==> config.mk <==
export PLATFORM = ihp-sg13g2
export DESIGN_NAME = uart_fifo_ctl
export DESIGN_NICKNAME = d
export VERILOG_FILES = /design/src/rtl/uart_fifo_ctl.sv
export SDC_FILE = /design/constraint.sdc
export NUM_CORES = 1
export LEC_CHECK = 0
export ABC_CLOCK_PERIOD_IN_PS = 1300
export BUFFER_PORTS_ARGS = -buffer_cell sg13g2_buf_2
export CAP_MARGIN = 20
export CORE_UTILIZATION = 50
export CTS_CLUSTER_DIAMETER = 120
export DETAILED_ROUTE_END_ITERATION = 10
export PLACE_DENSITY = 0.77
export SYNTH_ARGS = -nofsm -noshare
export SYNTH_HDL_FRONTEND = slang
export SYNTH_SLANG_ARGS = --single-unit
==> constraint.sdc <==
create_clock -name clk_i -period 1.3 [get_ports clk_i]
set_clock_uncertainty 0.15 [all_clocks]
set_input_delay 0.065 -clock clk_i [delete_from_list [all_inputs] [get_ports clk_i]]
set_output_delay 0.065 -clock clk_i [all_outputs]
set_load 0.02 [all_outputs]
==> src/rtl/uart_fifo_ctl.sv <==
// Synchronous FIFO for the UART TX/RX data paths: registered or first-word-fall-through read,
// programmable almost-full/almost-empty thresholds, fill level, flush and sticky error flags.
module uart_fifo_ctl #(
  parameter int D_WIDTH   = 8,
  parameter int D_DEPTH   = 16,
  parameter int AF_THRESH = D_DEPTH - 2,
  parameter int AE_THRESH = 2,
  parameter int FWFT      = 0
) (
  input  logic                         clk_i,
  input  logic                         reset_n_i,
  input  logic [D_WIDTH-1:0]           wrt_data_i,
  input  logic                         wrt_ena_i,
  input  logic                         rd_ena_i,
  input  logic                         flush_i,
  input  logic                         clr_err_i,
  output logic [D_WIDTH-1:0]           rd_data_o,
  output logic                         rd_valid_o,
  output logic                         empty_o,
  output logic                         full_o,
  output logic                         almost_empty_o,
  output logic                         almost_full_o,
  output logic [$clog2(D_DEPTH):0]     level_o,
  output logic                         overflow_o,
  output logic                         underflow_o
);

  localparam int PTR_SIZE = $clog2(D_DEPTH);
  localparam logic [PTR_SIZE:0] AF_LVL = (PTR_SIZE + 1)'(AF_THRESH);
  localparam logic [PTR_SIZE:0] AE_LVL = (PTR_SIZE + 1)'(AE_THRESH);
  localparam logic [PTR_SIZE:0] PTR_ONE = (PTR_SIZE + 1)'(1);

  logic [D_WIDTH-1:0]  mem [D_DEPTH];
  logic [PTR_SIZE:0]   wr_ptr;
  logic [PTR_SIZE:0]   rd_ptr;
  logic [PTR_SIZE:0]   level;
  logic [PTR_SIZE-1:0] wr_idx;
  logic [PTR_SIZE-1:0] rd_idx;
  logic                empty;
  logic                full;
  logic                wr_acc;
  logic                rd_acc;
  logic                ovf_set;
  logic                unf_set;

  // Status is a pure function of the registered pointers; the extra MSB separates full from empty.
  assign wr_idx = wr_ptr[PTR_SIZE-1:0];
  assign rd_idx = rd_ptr[PTR_SIZE-1:0];
  assign level  = wr_ptr - rd_ptr;
  assign empty  = (wr_ptr == rd_ptr);
  assign full   = (wr_ptr[PTR_SIZE] != rd_ptr[PTR_SIZE]) && (wr_idx == rd_idx);

  assign level_o        = level;
  assign empty_o        = empty;
  assign full_o         = full;
  assign almost_empty_o = (level <= AE_LVL);
  assign almost_full_o  = (level >= AF_LVL);

  assign wr_acc  = wrt_ena_i && !full && !flush_i;
  assign rd_acc  = rd_ena_i && !empty && !flush_i;
  assign ovf_set = wrt_ena_i && full && !flush_i;
  assign unf_set = rd_ena_i && empty && !flush_i;

  always_ff @(posedge clk_i or negedge reset_n_i) begin
    if (!reset_n_i) begin
      wr_ptr <= '0;
      rd_ptr <= '0;
    end else if (flush_i) begin
      wr_ptr <= '0;
      rd_ptr <= '0;
    end else begin
      if (wr_acc) wr_ptr <= wr_ptr + PTR_ONE;
      if (rd_acc) rd_ptr <= rd_ptr + PTR_ONE;
    end
  end

  always_ff @(posedge clk_i) begin
    if (wr_acc) mem[wr_idx] <= wrt_data_i;
  end

  // A set condition in the same cycle takes priority over the clear.
  always_ff @(posedge clk_i or negedge reset_n_i) begin
    if (!reset_n_i) begin
      overflow_o  <= 1'b0;
      underflow_o <= 1'b0;
    end else begin
      if (ovf_set)        overflow_o  <= 1'b1;
      else if (clr_err_i) overflow_o  <= 1'b0;
      if (unf_set)        underflow_o <= 1'b1;
      else if (clr_err_i) underflow_o <= 1'b0;
    end
  end

  generate
    if (FWFT != 0) begin : g_fwft
      assign rd_data_o  = mem[rd_idx];
      assign rd_valid_o = !empty;
    end else begin : g_reg
      logic [D_WIDTH-1:0] rd_data_p1;
      logic               vld_p1;

      // Stage p1: head word captured on an accepted pop, valid for exactly one cycle.
      always_ff @(posedge clk_i or negedge reset_n_i) begin
        if (!reset_n_i) begin
          rd_data_p1 <= '0;
          vld_p1     <= 1'b0;
        end else begin
          vld_p1 <= rd_acc;
          if (rd_acc) rd_data_p1 <= mem[rd_idx];
        end
      end

      assign rd_data_o  = rd_data_p1;
      assign rd_valid_o = vld_p1;
    end
  endgenerate

endmodule

Yosys cells after proc, flatten, opt, wreduce, memory -nomap -nowiden
Memory sizes are Yosys's and may differ from the RTL's. A register that Yosys moved wholly into a read port is not among the register bits.
Cells that the tools add are included.
- RAM bits: 128
- memories: 1
- word-level logic and storage cells: 40
- register bits: 13
- output and inout bits: 20
- memory list (name ; depth ; width ; read ports ; clocked after memory_dff ; write ports ; RTL line ; source):
    mem ; 16 ; 8 ; 1 ; 1 ; 1 ; 33 ; logic [D_WIDTH-1:0] mem [D_DEPTH];
- reductions and logical operators: 17
- equal/unequal tests: 3
- order comparisons: 2
- mux-type cells: 9
- add/subtract/negate cells: 3
- operators by type and width (operator ; count):
    two-way mux 5 bit ; 4
    adder 5 x 1 -> 5 bit (second input constant) ; 2
    logical AND 1 bit ; 9
    nonzero test 2 bit ; 4
    equality test 5 bit ; 1
    greater-or-equal comparator 5 x 4 -> 1 bit (second input constant) ; 1
    less-or-equal comparator 5 x 2 -> 1 bit (second input constant) ; 1
    two-way mux 1 bit ; 5
    subtractor 5 bit ; 1
    equality test 4 bit ; 1
    zero test 1 bit ; 4
    inequality test 1 bit ; 1

Depth between registers and ports, before layout
Gate-level depths: netlist of run 1.
- depth in word-level cells: 7
- gate-level depth with buffers: 9

Worst setup path after synthesis of run 1
OpenSTA, ideal clock, no wires.
- kind: register -> output
- from: register rd_ptr[2]
- to: output port almost_empty_o
- stages on the path, launching flop included: 8
- path buffers: 1
- setup slack: -198 ps
- required time: 1085 ps
- data arrival time: 1283 ps
- path through: dfrbpq_1 buf_2 and2_1 o21ai_1 nand4_1 a21oi_1 xnor2_1 nor4_1
- cells in the longest elaborated chain, start to end: 2
- ends and longest elaborated chain (item ; RTL line ; source):
    from (decl) ; 35 ; logic [PTR_SIZE:0] rd_ptr;
    from (signal assigned) ; 73 ; if (rd_acc) rd_ptr <= rd_ptr + PTR_ONE;
    subtractor 5 bit ; 49 ; assign level = wr_ptr - rd_ptr;
    net level_o[4] ; 23 ; output logic [$clog2(D_DEPTH):0] level_o,
    less-or-equal comparator 5 x 2 -> 1 bit ; 56 ; assign almost_empty_o = (level <= AE_LVL);
    to (decl) ; 21 ; output logic almost_empty_o,
The timed path passes the listed nets, and every way through them passes these cells.

Final worst setup path of run 1
- from: register rd_ptr[2]
- to: output port almost_full_o
- cells in the longest elaborated chain, start to end: 2
- ends and longest elaborated chain (item ; RTL line ; source):
    subtractor 5 bit ; 49 ;
    greater-or-equal comparator 5 x 4 -> 1 bit ; 57 ; assign almost_full_o = (level >= AF_LVL);
    to (decl) ; 22 ; output logic almost_full_o,
Every way passes these cells.

==> results of run 1 <==
## repair_timing
action                     CTS  global route
pin swaps                   20            11
gates resized for setup     49            21
hold endpoints to repair   145             0
setup buffers               16            12
setup endpoints to repair  151           156
hold buffers                13             0
## per-stage QoR
step	cell area, um^2	TNS, ns	hold slack, ns	setup WS, ns
floorplan	14300	-17.67	0.0120	-0.186
global placement	14800	-8.34	0.0950	-0.147
detailed placement	14800	-16.46	0.101	-0.211
CTS	17100	-34.80	0.0765	-0.430
global route	17300	-50.08	0.0977	-0.507
finish	17300	-40.39	0.100	-0.424
## cells in the mapped netlist, drive strengths merged
cell type      n  area [um^2]
mux2         136         2470
tiehi          1         7.26
dlygate4sd2    8          116
and2           4         36.3
nand3          4         36.3
xor2          10          145
nand2b         7         63.5
nand4          2         21.8
dfrbpq       149         7300
mux4          33         1260
xnor2          7          102
buf           43          677
o21ai         10         90.7
nor2          11         79.8
inv            7         45.4
nor2b         11          111
nor4           2         32.7
a21oi          5         56.2
nand2         28          207
a21o           2         25.4
nor3           6         76.2
a22oi         16          174
nand3b         3         38.1
and3           2         25.4
## final cells by class
| cell class | instances | area, um^2 |
|---|---|---|
| Fill cell | 1061 | 8390 |
| Sequential cell | 149 | 7310 |
| Multi-Input combinational cell | 299 | 5120 |
| Timing Repair Buffer | 181 | 2320 |
| Clock buffer | 49 | 1500 |
| Tie cell | 128 | 929 |
| Clock inverter | 11 | 59.9 |
| Inverter | 7 | 47.2 |
## worst min-delay path: cells and delay by family
family | cells | cell delay (ns)
buf+inv | 2 | 0.47
simple gates | 1 | 0.05
## state kept, by name (all words and copies together) (netlist names)
| register | cells |
|---|---|
| wr_ptr | 5 |
| rd_valid_o | 1 |
| rd_ptr | 5 |
| mem | 128 |
| rd_data_o | 8 |
| overflow_o | 1 |
| underflow_o | 1 |
## power by group
group | switching [mW] | total, mW | internal [mW]
Sequential | 0.179 | 7.08 | 6.90
Clock | 1.60 | 5.28 | 3.67
Combinational | 0.872 | 2.20 | 1.33
## cells by family (layout without fill, tap and decap cells)
group           after synthesis  after routing  share of synthesized area
simple gates                 80             80                     0.0552
other cells                   1            128                   0.000550
flops                       149            149                      0.553
buf+inv                      58            248                     0.0636
mux                         169            169                      0.282
compound gates               33             33                     0.0262
xor+xnor                     17             17                     0.0187
## path summary, 6_finish.rpt
check,to,slack [ns],cells after the start,start
worst min register to register,underflow_o,0.13,2,underflow_o
worst max register to register,mem[9][7],-0.34,11,rd_ptr[2]
worst min-delay path,wr_ptr[0],0.10,3,flush_i
min in group asynchronous,underflow_o,0.17,2,reset_n_i
max in group asynchronous,rd_valid_o,0.50,3,reset_n_i
worst max-delay path,almost_full_o,-0.42,8,rd_ptr[2]
## routing by layer
| metal | part of all wire | GRT usage | routed length, um | vias to the layer above |
|---|---|---|---|---|
| Metal1 | - | - | - | 2473 |
| Metal2 | 0.55 | 0.211 | 13100 | 2271 |
| Metal3 | 0.43 | 0.127 | 10200 | 99 |
| Metal4 | 0.022 | 0.00102 | 514 | 0 |
| Metal5 | 0 | 0 | 0 | - |
==> impl_summary.log, run 1 <==
INFO  metric drv_cap = 0
INFO  metric setup_viol_count_final = between 150 and 200
INFO  metric layout-drive-gt1-share = 0.217
INFO  metric critical-path-top-delay-family = compound AO/OA/AOI/OAI gates
INFO  metric gp_congestion = 0.448
INFO  metric max_freq = 0.580 GHz
INFO  metric wire_length_of_the_first_global_routing_pass = 36.6 mm
INFO  metric required = 1.09 ns
INFO  metric post_synth_num_cell_types = 35
INFO  metric cts_root_buf = sg13g2_buf_8
INFO  metric worstPathMaxFanout = 7
INFO  metric numClockSinks = 149
INFO  metric cts_buffers = 49
INFO  metric mostFrequentLayoutCells = sg13g2_dfrbpq_1, sg13g2_mux2_1, sg13g2_tiehi, sg13g2_buf_1, sg13g2_buf_8
INFO  metric cts_max_level = 5
INFO  metric total_overflow_reported_by_the_global_router = 0
INFO  metric chipWidth = between 150 and 200 um
INFO  metric power.total = between 10 and 15 mW
INFO  metric tritoncts = built
INFO  metric final-max-slew-violation-count = 0
INFO  metric detailroute.via_count = 4843
INFO  metric fanout_violations = 1
INFO  metric cts_max_path_buffers = 3
INFO  metric layout.cells.most_common = sg13g2_dfrbpq_1
INFO  metric finalHoldViolations = 0
INFO  metric critical_path.cell_chain = buf_8 > and2_1 > o21ai_1 > nand4_1 > a21oi_1 > xnor2_1 > a21o_1 > buf_8
INFO  metric power.density = ~840 nW/um^2
INFO  metric crit_buf_inv = 2
INFO  metric setup_repair_after_global_routing_missed_its_margin = yes
INFO  metric crit_path_start_kind = flip-flop
INFO  metric first_pass_iters = 4
INFO  metric ys_seq_elements = 149
INFO  metric io_buffer_count = 33
INFO  metric timing.critical_path.arrival = 1.51 ns
INFO  metric grtUsageTotal = 0.0825
INFO  metric flow.area_growth_from_synthesis = 31.1%
INFO  metric wl_per_cell = just under 30 um
INFO  metric drt_first_iter_violations = 294
INFO  metric grt_max_degree = 17
INFO  metric n_tap_cell = 0
INFO  metric worst_slack_setup_final = -0.424 ns
INFO  metric initial_core_util = 0.514
INFO  metric diodes = 0
INFO  metric drt.antenna.violating_nets = 0
INFO  metric antenna_found_initial = 0
INFO  metric final_core_util = 0.673
INFO  metric ioPinCount = 34
INFO  metric post_synth_inst_count = 507
INFO  metric static-leakage-power = 688 nW
INFO  metric place_inst = 726
INFO  metric power.ir.vdd_worst = 0.0200 V
INFO  metric run_status = complete, but fails checks
INFO  metric critPathMaxStageDelay = around 0.2 ns
INFO  metric placed_wire_length_estimate = 16.5 mm
INFO  metric placeableCoreArea = 25700 um^2
INFO  metric crit_path_capture_type = primary output
INFO  metric post_drt_via_cell_ratio = 5.88
INFO  metric dieArea = 39000 um^2
INFO  metric min_path_type = input pin to flip-flop
INFO  metric clock_latency = ~0.37 ns
INFO  metric violations = max-fanout violations, negative setup slack
INFO  metric worstSetupPathType = flip-flop to primary output
INFO  metric synth_warnings = 1
INFO  metric critical-path-slowest-cell = sg13g2_dfrbpq_2
INFO  metric timing.final.crit_period = 1.72 ns
INFO  metric tightestPinTransition = 0.263 ns
INFO  metric netlist_area = 13200 um^2
INFO  metric drcViolationCount = 0
INFO  metric avgSynthCellArea = 26.0 um^2
INFO  metric slew-limit-headroom = 0.895
INFO  metric die_height = 197 um
INFO  metric grt_pass1_vias = 5265
INFO  metric nets = 829
INFO  metric post-route-period-util = 1.33
INFO  metric core.rowCount = 42
INFO  metric seq_area_frac_synth = 0.553
INFO  metric final-instance-count-excl-fill = approximately 800
INFO  metric clkSlewWorstSetupHoldPaths = 0.03 ns
INFO  metric routed_wirelength = ~24 mm
INFO  metric critical_path.most_common_cell = sg13g2_buf_8
Note: power is estimated with default switching activity, not from simulation.
==> run 2: changes to the inputs <==
- CORE_MARGIN: unset -> 18
- SKIP_LAST_GASP: unset -> 1
==> run 2 against run 1 <==
Net effect:
- the flow still finishes with violations (max-fanout violations, negative setup slack)
- non-clock buffer count grew 1
- die area up 1.0%
- global-route usage increased by 0.17 points
- count of clock-buffer cells in the layout increased by 1
- critical path depth up 1
- first-iteration DRC count increased by 2.7%
- flip-flop and latch count did not move
- sequential share of layout area shrank 0.11 points
- sequential power about the same
- critical endpoint unchanged
==> impl_summary.log, run 2 (synthesis results as in run 1) <==
INFO  metric run_status = complete, but fails checks
INFO  metric violations = max-fanout violations, negative setup slack
INFO  metric critical-path-top-delay-family = compound AO/OA/AOI/OAI gates
INFO  metric layout.filler_cells = 1091
INFO  metric wire_length_of_the_first_global_routing_pass = approximately 38 mm
INFO  metric total_switching_power = 2.71 mW
INFO  metric cell_internal_pwr = 11.9 mW
INFO  metric largest-register = mem
INFO  metric finalHoldViolations = 0
INFO  metric numClockSinks = 149
INFO  metric worst_reg2reg_setup_slack = -0.40 ns
INFO  metric min_path_type = input pin to flip-flop
INFO  metric placed_wire_length_estimate = 17.0 mm
INFO  metric cp.depth = 9
INFO  metric layout-drive-gt1-share = 0.236
INFO  metric crit_buf_inv = 3
INFO  metric drcViolationCount = 0
INFO  metric fanout_violations = 1
INFO  metric chipWidth = 198 um
INFO  metric io_buffer_count = 33
INFO  metric gp_congestion = 0.463
INFO  metric routed_length_on_metal2 = 13.7 mm
INFO  metric hp-start = clr_err_i
INFO  metric required = 1.09 ns
INFO  metric worstSetupPathType = flip-flop to primary output
INFO  metric static-leakage-power = 679 nW
INFO  metric setup_viol_count_final = 158
INFO  metric ioPinCount = 34
INFO  metric tritoncts = built
INFO  metric regToRegEndpoint = mem[13][6]
INFO  metric mostFrequentLayoutCells = sg13g2_dfrbpq_1, sg13g2_mux2_1, sg13g2_tiehi, sg13g2_buf_8, sg13g2_buf_1
INFO  metric r2r_cells = 12
INFO  metric drt_first_iter_violations = 302
INFO  metric grt_pass1_vias = between 5000 and 6000
INFO  metric max_freq = 0.567 GHz
INFO  metric placeableCoreArea = 25700 um^2
INFO  metric flow.area_growth_from_synthesis = 31.5%
INFO  metric initial_core_util = 0.514
INFO  metric routed_wirelength = 25.0 mm
INFO  metric timing.hold.worst_endpoint = underflow_o
INFO  metric cts_max_path_buffers = 3
INFO  metric slew-limit-headroom = 0.895
INFO  metric power.ir.vdd_worst = 0.00776 V
INFO  metric diodes = 0
INFO  metric post-route-period-util = 1.36
INFO  metric first_pass_iters = 4
INFO  metric worst_slack_setup_final = -0.462 ns
INFO  metric final-max-slew-violation-count = 0
INFO  metric dieArea = approximately 39000 um^2
INFO  metric postLayoutCellArea = 17300 um^2
INFO  metric timing.critical_path.arrival = roughly 1.6 ns
INFO  metric clkPwrFrac = 0.364
INFO  metric cts_root_buf = sg13g2_buf_8
INFO  metric detailroute.via_count = 4934
INFO  metric clkSlewWorstSetupHoldPaths = roughly 0.030 ns
INFO  metric critical_path.most_common_cell = sg13g2_buf_8
INFO  metric worstPathMaxFanout = 5
INFO  metric clock_latency = 0.37 ns
INFO  metric timing.final.crit_period = 1.76 ns
INFO  metric cts_max_level = 5
INFO  metric power.total = about 15 mW
INFO  metric power.combinational.fraction = 0.151
INFO  metric reg2reg_from = rd_ptr[0]
INFO  metric post_drt_via_cell_ratio = around 6
INFO  metric top_layer_used = Metal4
INFO  metric total_overflow_reported_by_the_global_router = 0
INFO  metric switching_share = 0.186
INFO  metric tightestPinTransition = 0.264 ns
INFO  metric crit_path_start_kind = flip-flop
INFO  metric grt_max_degree = 17
INFO  metric largest_register_ff_count = 128
INFO  metric nets = 830
INFO  metric crit_path_capture_type = primary output
INFO  metric dr_wl_metal3 = 10.3 mm
INFO  metric setup_repair_after_global_routing_missed_its_margin = yes
INFO  metric n_tap_cell = 0
INFO  metric drv_cap = 0
INFO  metric critPathMaxStageDelay = 0.19 ns
INFO  metric antenna_found_initial = 0
INFO  metric wl_per_cell = ~30 um
INFO  metric die_height = 198 um
INFO  metric layout.cells.most_common = sg13g2_dfrbpq_1
INFO  metric power.density = 842 nW/um^2
INFO  metric seq_power_share = 0.485
INFO  metric drt.antenna.violating_nets = 0
INFO  metric min_delay_path_depth = 4
INFO  metric grtUsageTotal = 0.0842
INFO  metric placed_cell_area = 15000 um^2
INFO  metric core.rowCount = 42
INFO  metric metal4RoutedLength = around 990 um
INFO  metric critical_path.cell_chain = buf_8 > nor2b_1 > o21ai_1 > nand4_1 > buf_1 > a21oi_2 > xnor2_1 > a21o_1 > buf_8
INFO  metric critical-path-slowest-cell = sg13g2_dfrbpq_2
INFO  metric cts_buffers = a little under 50
==> run 2: worst reg2reg max path: cells and delay by family, from the launching register on <==
family                    cells  stage delay (ns)
and+or+nand+nor               4             0.41
buffers and inverters         6             0.56
muxes                         1             0.17
xor gates and xnor gates      1             0.12
DFF                           1             0.19
==> run 2: power groups by stage <==
stage          clock network (mW)  logic, mW  registers [mW]
4_1_cts                      5.33       2.08            7.08
3_5_place_dp                    0       1.92            7.12
6_report                     5.31       2.21            7.08
3_3_place_gp                    0       1.89            7.10
5_1_grt                      5.55       2.35            7.11
2_1_floorplan                   0       1.32            7.13
==> run 2: worst max path at each step <==
stage,start,endpoint,slack (ns)
2_1_floorplan,wr_ptr[0],mem[10][0],-0.19
3_3_place_gp,rd_ptr[2],rd_data_o[4],-0.16
3_5_place_dp,rd_ptr[2],rd_data_o[4],-0.17
4_1_cts,rd_ptr[2],almost_full_o,-0.44
5_1_grt,rd_ptr[2],almost_full_o,-0.60
6_report,rd_ptr[2],almost_full_o,-0.46
==> run 2: area by class of cell <==
| class | instances | area (um^2) | share of cell area |
|---|---|---|---|
| Timing Repair Buffer | 182 | 2340 | 0.135 |
| Clock buffer | 50 | 1510 | 0.0872 |
| Multi-Input combinational cell | 299 | 5150 | 0.297 |
| Clock inverter | 11 | 59.9 | 0.00345 |
| Sequential cell | 149 | 7310 | 0.421 |
| Tie cell | 128 | 929 | 0.0536 |
| Inverter | 7 | 47.2 | 0.00272 |
==> run 2: what timing repair did <==
item / CTS / global route
pin swaps: 16 / 13
endpoints found under the setup margin: 151 / 158
gates resized for setup: 35 / 30
gates cloned: 0 / 0
hold buffers: 13 / 0
setup buffers: 23 / 4
endpoints found under the hold margin: 154 / 0
==> run 2: routing by layer <==
layer   up-vias  track usage
Metal3      134        0.127
Metal4        0      0.00124
Metal2     2314        0.218
Metal1     2486            -
Metal5        -            0
==> run 2: through the flow <==
step / TNS [ns] / hold WS [ns] / utilization / setup WS (ns) / std cells
2_1_floorplan: -17.67 / 0.0120 / - / -0.186 / 634
5_1_grt: -62.96 / 0.103 / 0.675 / -0.601 / 826
3_5_place_dp: -16.07 / 0.117 / 0.583 / -0.168 / 726
3_3_place_gp: -9.13 / 0.102 / 0.583 / -0.156 / 726
4_1_cts: -36.24 / 0.0832 / 0.667 / -0.436 / 823
6_report: -52.27 / 0.113 / 0.675 / -0.462 / 826
==> run 3: changes to the inputs <==
- ABC_AREA: unset -> 1
- CELL_PAD_IN_SITES_DETAIL_PLACEMENT: unset -> 0
- CELL_PAD_IN_SITES_GLOBAL_PLACEMENT: unset -> 1
- CORE_UTILIZATION: 50 -> 44
- MAX_ROUTING_LAYER: unset -> Metal4
- PLACE_DENSITY: 0.77 -> 0.84
==> run 3 against run 2 <==
Net effect:
- the run still ends with max-fanout violations, negative setup slack unresolved
- synthesized area is 11% higher
- critical path depth is 1 higher
- register-to-register slack better by 0.09 ns
- via count is 57% higher
- wire length is 41% higher
- cell area is 16% higher
- non-clock buffer count is 86 higher
- global-route usage is 5.2 points higher
- die area is 21% higher
- critical path type unchanged
- largest cell class unchanged
- largest power group unchanged
==> impl_summary.log, run 3 <==
INFO  metric run_status = complete, but fails checks
INFO  metric violations = max-fanout violations, negative setup slack
INFO  metric critPathMaxStageDelay = approximately 0.20 ns
INFO  metric detailroute.via_count = 7743
INFO  metric wl_per_cell = roughly 25 um
INFO  metric multi_input_comb_area = between 6000 and 7000 um^2
INFO  metric core.rowCount = 47
INFO  metric post_synth_num_cell_types = 23
INFO  metric routed_length_on_metal2 = 17.4 mm
INFO  metric dr_wl_metal3 = 16.3 mm
INFO  metric first_pass_iters = 4
INFO  metric total_overflow_reported_by_the_global_router = 0
INFO  metric r2r_cells = 12
INFO  metric antenna_found_initial = 0
INFO  metric dieArea = 47600 um^2
INFO  metric crit_path_start_kind = flip-flop
INFO  metric most_numerous_cell_types_in_the_synthesized_netlist = sg13g2_nand2_1, sg13g2_nand3_1, sg13g2_dfrbpq_1
INFO  metric yosys-mux-area-fraction = 0
INFO  metric placeableCoreArea = 32300 um^2
INFO  metric synth_compound_gate_area_share = 0.0391
INFO  metric largest-register = mem
INFO  metric min_path_type = input pin to flip-flop
INFO  metric flow.area_growth_from_synthesis = 37.2%
INFO  metric final-max-slew-violation-count = 0
INFO  metric yosys.area.top_type_share = 0.500
INFO  metric cts_buffers = 49
INFO  metric diodes = 0
INFO  metric drv_cap = 0
INFO  metric layout.filler_cells = 1636
INFO  metric timing.final.crit_period = 1.64 ns
INFO  metric metal4RoutedLength = between 1.5 and 2 mm
INFO  metric synth_warnings = 1
INFO  metric clkSlewWorstSetupHoldPaths = approximately 0.03 ns
INFO  metric pre_cts_ws = -0.146 ns
INFO  metric critical_path.cell_chain = buf_8 > buf_8 > nand2_2 > a21oi_2 > xor2_1 > buf_1 > nor2b_1 > nand2_1 > nand3_1 > buf_2
INFO  metric post_drt_via_cell_ratio = between 5 and 6
INFO  metric min_delay_path_depth = 3
INFO  metric crit_path_capture_type = primary output
INFO  metric worstPathMaxFanout = 2
INFO  metric die_height = 218 um
INFO  metric timing.critical_path.arrival = 1.43 ns
INFO  metric drt.antenna.violating_nets = 0
INFO  metric ioPinCount = 34
INFO  metric power.density = 800 nW/um^2
INFO  metric tritoncts = built
INFO  metric seq_area_frac_synth = 0.500
INFO  metric synth-simple-area-share = 0.376
INFO  metric critical-path-slowest-cell = sg13g2_dfrbpq_2
INFO  metric most_frequently_used_cell_type_in_the_post_synthesis_netlist = sg13g2_nand2_1
INFO  metric synth_flop_cell = sg13g2_dfrbpq_1
INFO  metric layout.cells.most_common = sg13g2_nand2_1
INFO  metric grt_pass1_vias = ~8000
INFO  metric routed_wirelength = 35.3 mm
INFO  metric max_freq = 0.609 GHz
INFO  metric chipWidth = ~220 um
INFO  metric placed_wire_length_estimate = ~26 mm
INFO  metric worstSetupPathType = flip-flop to primary output
INFO  metric setup_viol_count_final = 156
INFO  metric worst_slack_setup_final = -0.341 ns
INFO  metric n_tap_cell = 0
INFO  metric slew-limit-headroom = 0.867
INFO  metric cts_root_buf = sg13g2_buf_8
INFO  metric initial_core_util = 0.452
INFO  metric fanout_violations = 1
INFO  metric largest_area_contributor_in_the_netlist = sg13g2_dfrbpq_1
INFO  metric netlist_area = 14600 um^2
INFO  metric avgSynthCellArea = 14.1 um^2
INFO  metric post-route-period-util = 1.26
INFO  metric io_buffer_count = 33
INFO  metric critical_path.most_common_cell = sg13g2_buf_8
INFO  metric mostFrequentLayoutCells = sg13g2_nand2_1, sg13g2_nand3_1, sg13g2_dfrbpq_1, sg13g2_tiehi, sg13g2_buf_1
INFO  metric tightestPinTransition = 0.334 ns
INFO  metric cts_max_level = 5
INFO  metric static-leakage-power = a little over 900 nW
INFO  metric largest_register_ff_count = 128
INFO  metric gp_congestion = 0.580
INFO  metric setup_repair_after_global_routing_missed_its_margin = yes
INFO  metric grtUsageTotal = 0.136
INFO  metric drcViolationCount = 0
INFO  metric nets = 1407
INFO  metric drt_first_iter_violations = 434
INFO  metric required = about 1.1 ns
INFO  metric sequential_cell_area = 7300 um^2
INFO  metric ys_seq_elements = 149
INFO  metric synth_area_leaders = sg13g2_dfrbpq_1, sg13g2_nand2_1, sg13g2_nand3_1, sg13g2_buf_1, sg13g2_a21oi_1
INFO  metric power.ir.vdd_worst = 0.0318 V
INFO  metric cts_max_path_buffers = 3
INFO  metric wire_length_of_the_first_global_routing_pass = 53.7 mm
INFO  metric top_layer_used = Metal4
INFO  metric post_synth_inst_count = around 1000
INFO  metric synth_xor_xnor_area_share = 0.00894
INFO  metric finalHoldViolations = 0
INFO  metric grt_max_degree = 17
INFO  metric layout-drive-gt1-share = 0.179
INFO  metric combinational_family_with_the_most_area_after_synthesis = simple AND/OR/NAND/NOR gates
INFO  metric numClockSinks = 149
INFO  metric clock_latency = 0.37 ns
INFO  metric setup_tns = -26.67 ns
-- run 3: changes by cell type in the layout (fill, tap and decap cells not counted), sizes merged, moves of 14 or more --
cell and delta:
mux2 -136, nand4 +14, nand2 +346, inv +40, nand2b +34, mux4 -33
nand3 +189, a22oi -16, buf +84, a21oi +38, nor2 +24
-- run 3: repair_timing --
action	CTS	global route
hold endpoints to repair	142	0
resized for setup	37	63
setup endpoints to repair	152	156
gates cloned	0	0
hold buffers	14	0
setup buffers	24	11
pin swaps	9	24
-- run 3: logic make-up (layout without fill, tap and decap cells) --
logic type             Yosys count  in the layout
buffers and inverters          139            375
XOR/XNOR                         9              9
AO/OA/AOI/OAI                   63             63
other                            1            128
flip-flops                     149            149
AND/OR/NAND/NOR                678            678
-- run 3: power by group --
group          total (mW)  switching, mW  internal [mW]
Sequential           7.18          0.195           6.98
Clock                5.32           1.65           3.67
Combinational        3.54           1.91           1.63
-- run 3: area by class of cell --
class                   instances  share of cell area
repair buffers                268               0.182
clock buffers                  49              0.0750
inverters                      47              0.0141
flip-flops and latches        149               0.364
tie cells                     128              0.0463
multi-input cells             750               0.316
clock inverters                11             0.00299
-- run 3: path summary, 6_finish.rpt --
kind,start,end,slack (ns)
setup / recovery,rd_ptr[0],almost_full_o,-0.34
hold / removal,clr_err_i,underflow_o,0.07
setup reg to reg,rd_ptr[0],rd_data_o[5],-0.31
hold reg to reg,mem[0][2],mem[0][2],0.14
max in group asynchronous,reset_n_i,wr_ptr[1],0.54
min in group asynchronous,reset_n_i,rd_data_o[0],0.15
-- run 3: metrics by stage --
| stage | cells | power (mW) | hold slack (ns) | utilization | area, um^2 |
|---|---|---|---|---|---|
| floorplan | 1166 | 8.81 | -0.00377 | - | 15500 |
| global placement | 1294 | 10.2 | 0.0769 | 0.534 | 17200 |
| detailed placement | 1294 | 10.2 | 0.0797 | 0.534 | 17200 |
| CTS | 1391 | 15.8 | 0.0242 | 0.602 | 19500 |
| global route | 1402 | 16.6 | 0.0341 | 0.620 | 20000 |
| finish | 1402 | 16.0 | 0.0667 | 0.620 | 20000 |
-- run 3: per-layer routing --
layer,GRT usage,up-vias
Metal1,-,4060
Metal2,0.232,3471
Metal3,0.166,212
Metal4,0.00157,0
Metal5,-,-
-- run 3: critical path, delay by kind of cell (launching register included) --
kind                   cells  cell delay, ns
AND/OR/NAND/NOR            4            0.20
XOR/XNOR                   1            0.16
buffers and inverters      4            0.36
AO/OA/AOI/OAI              1            0.14
flip-flops                 1            0.20
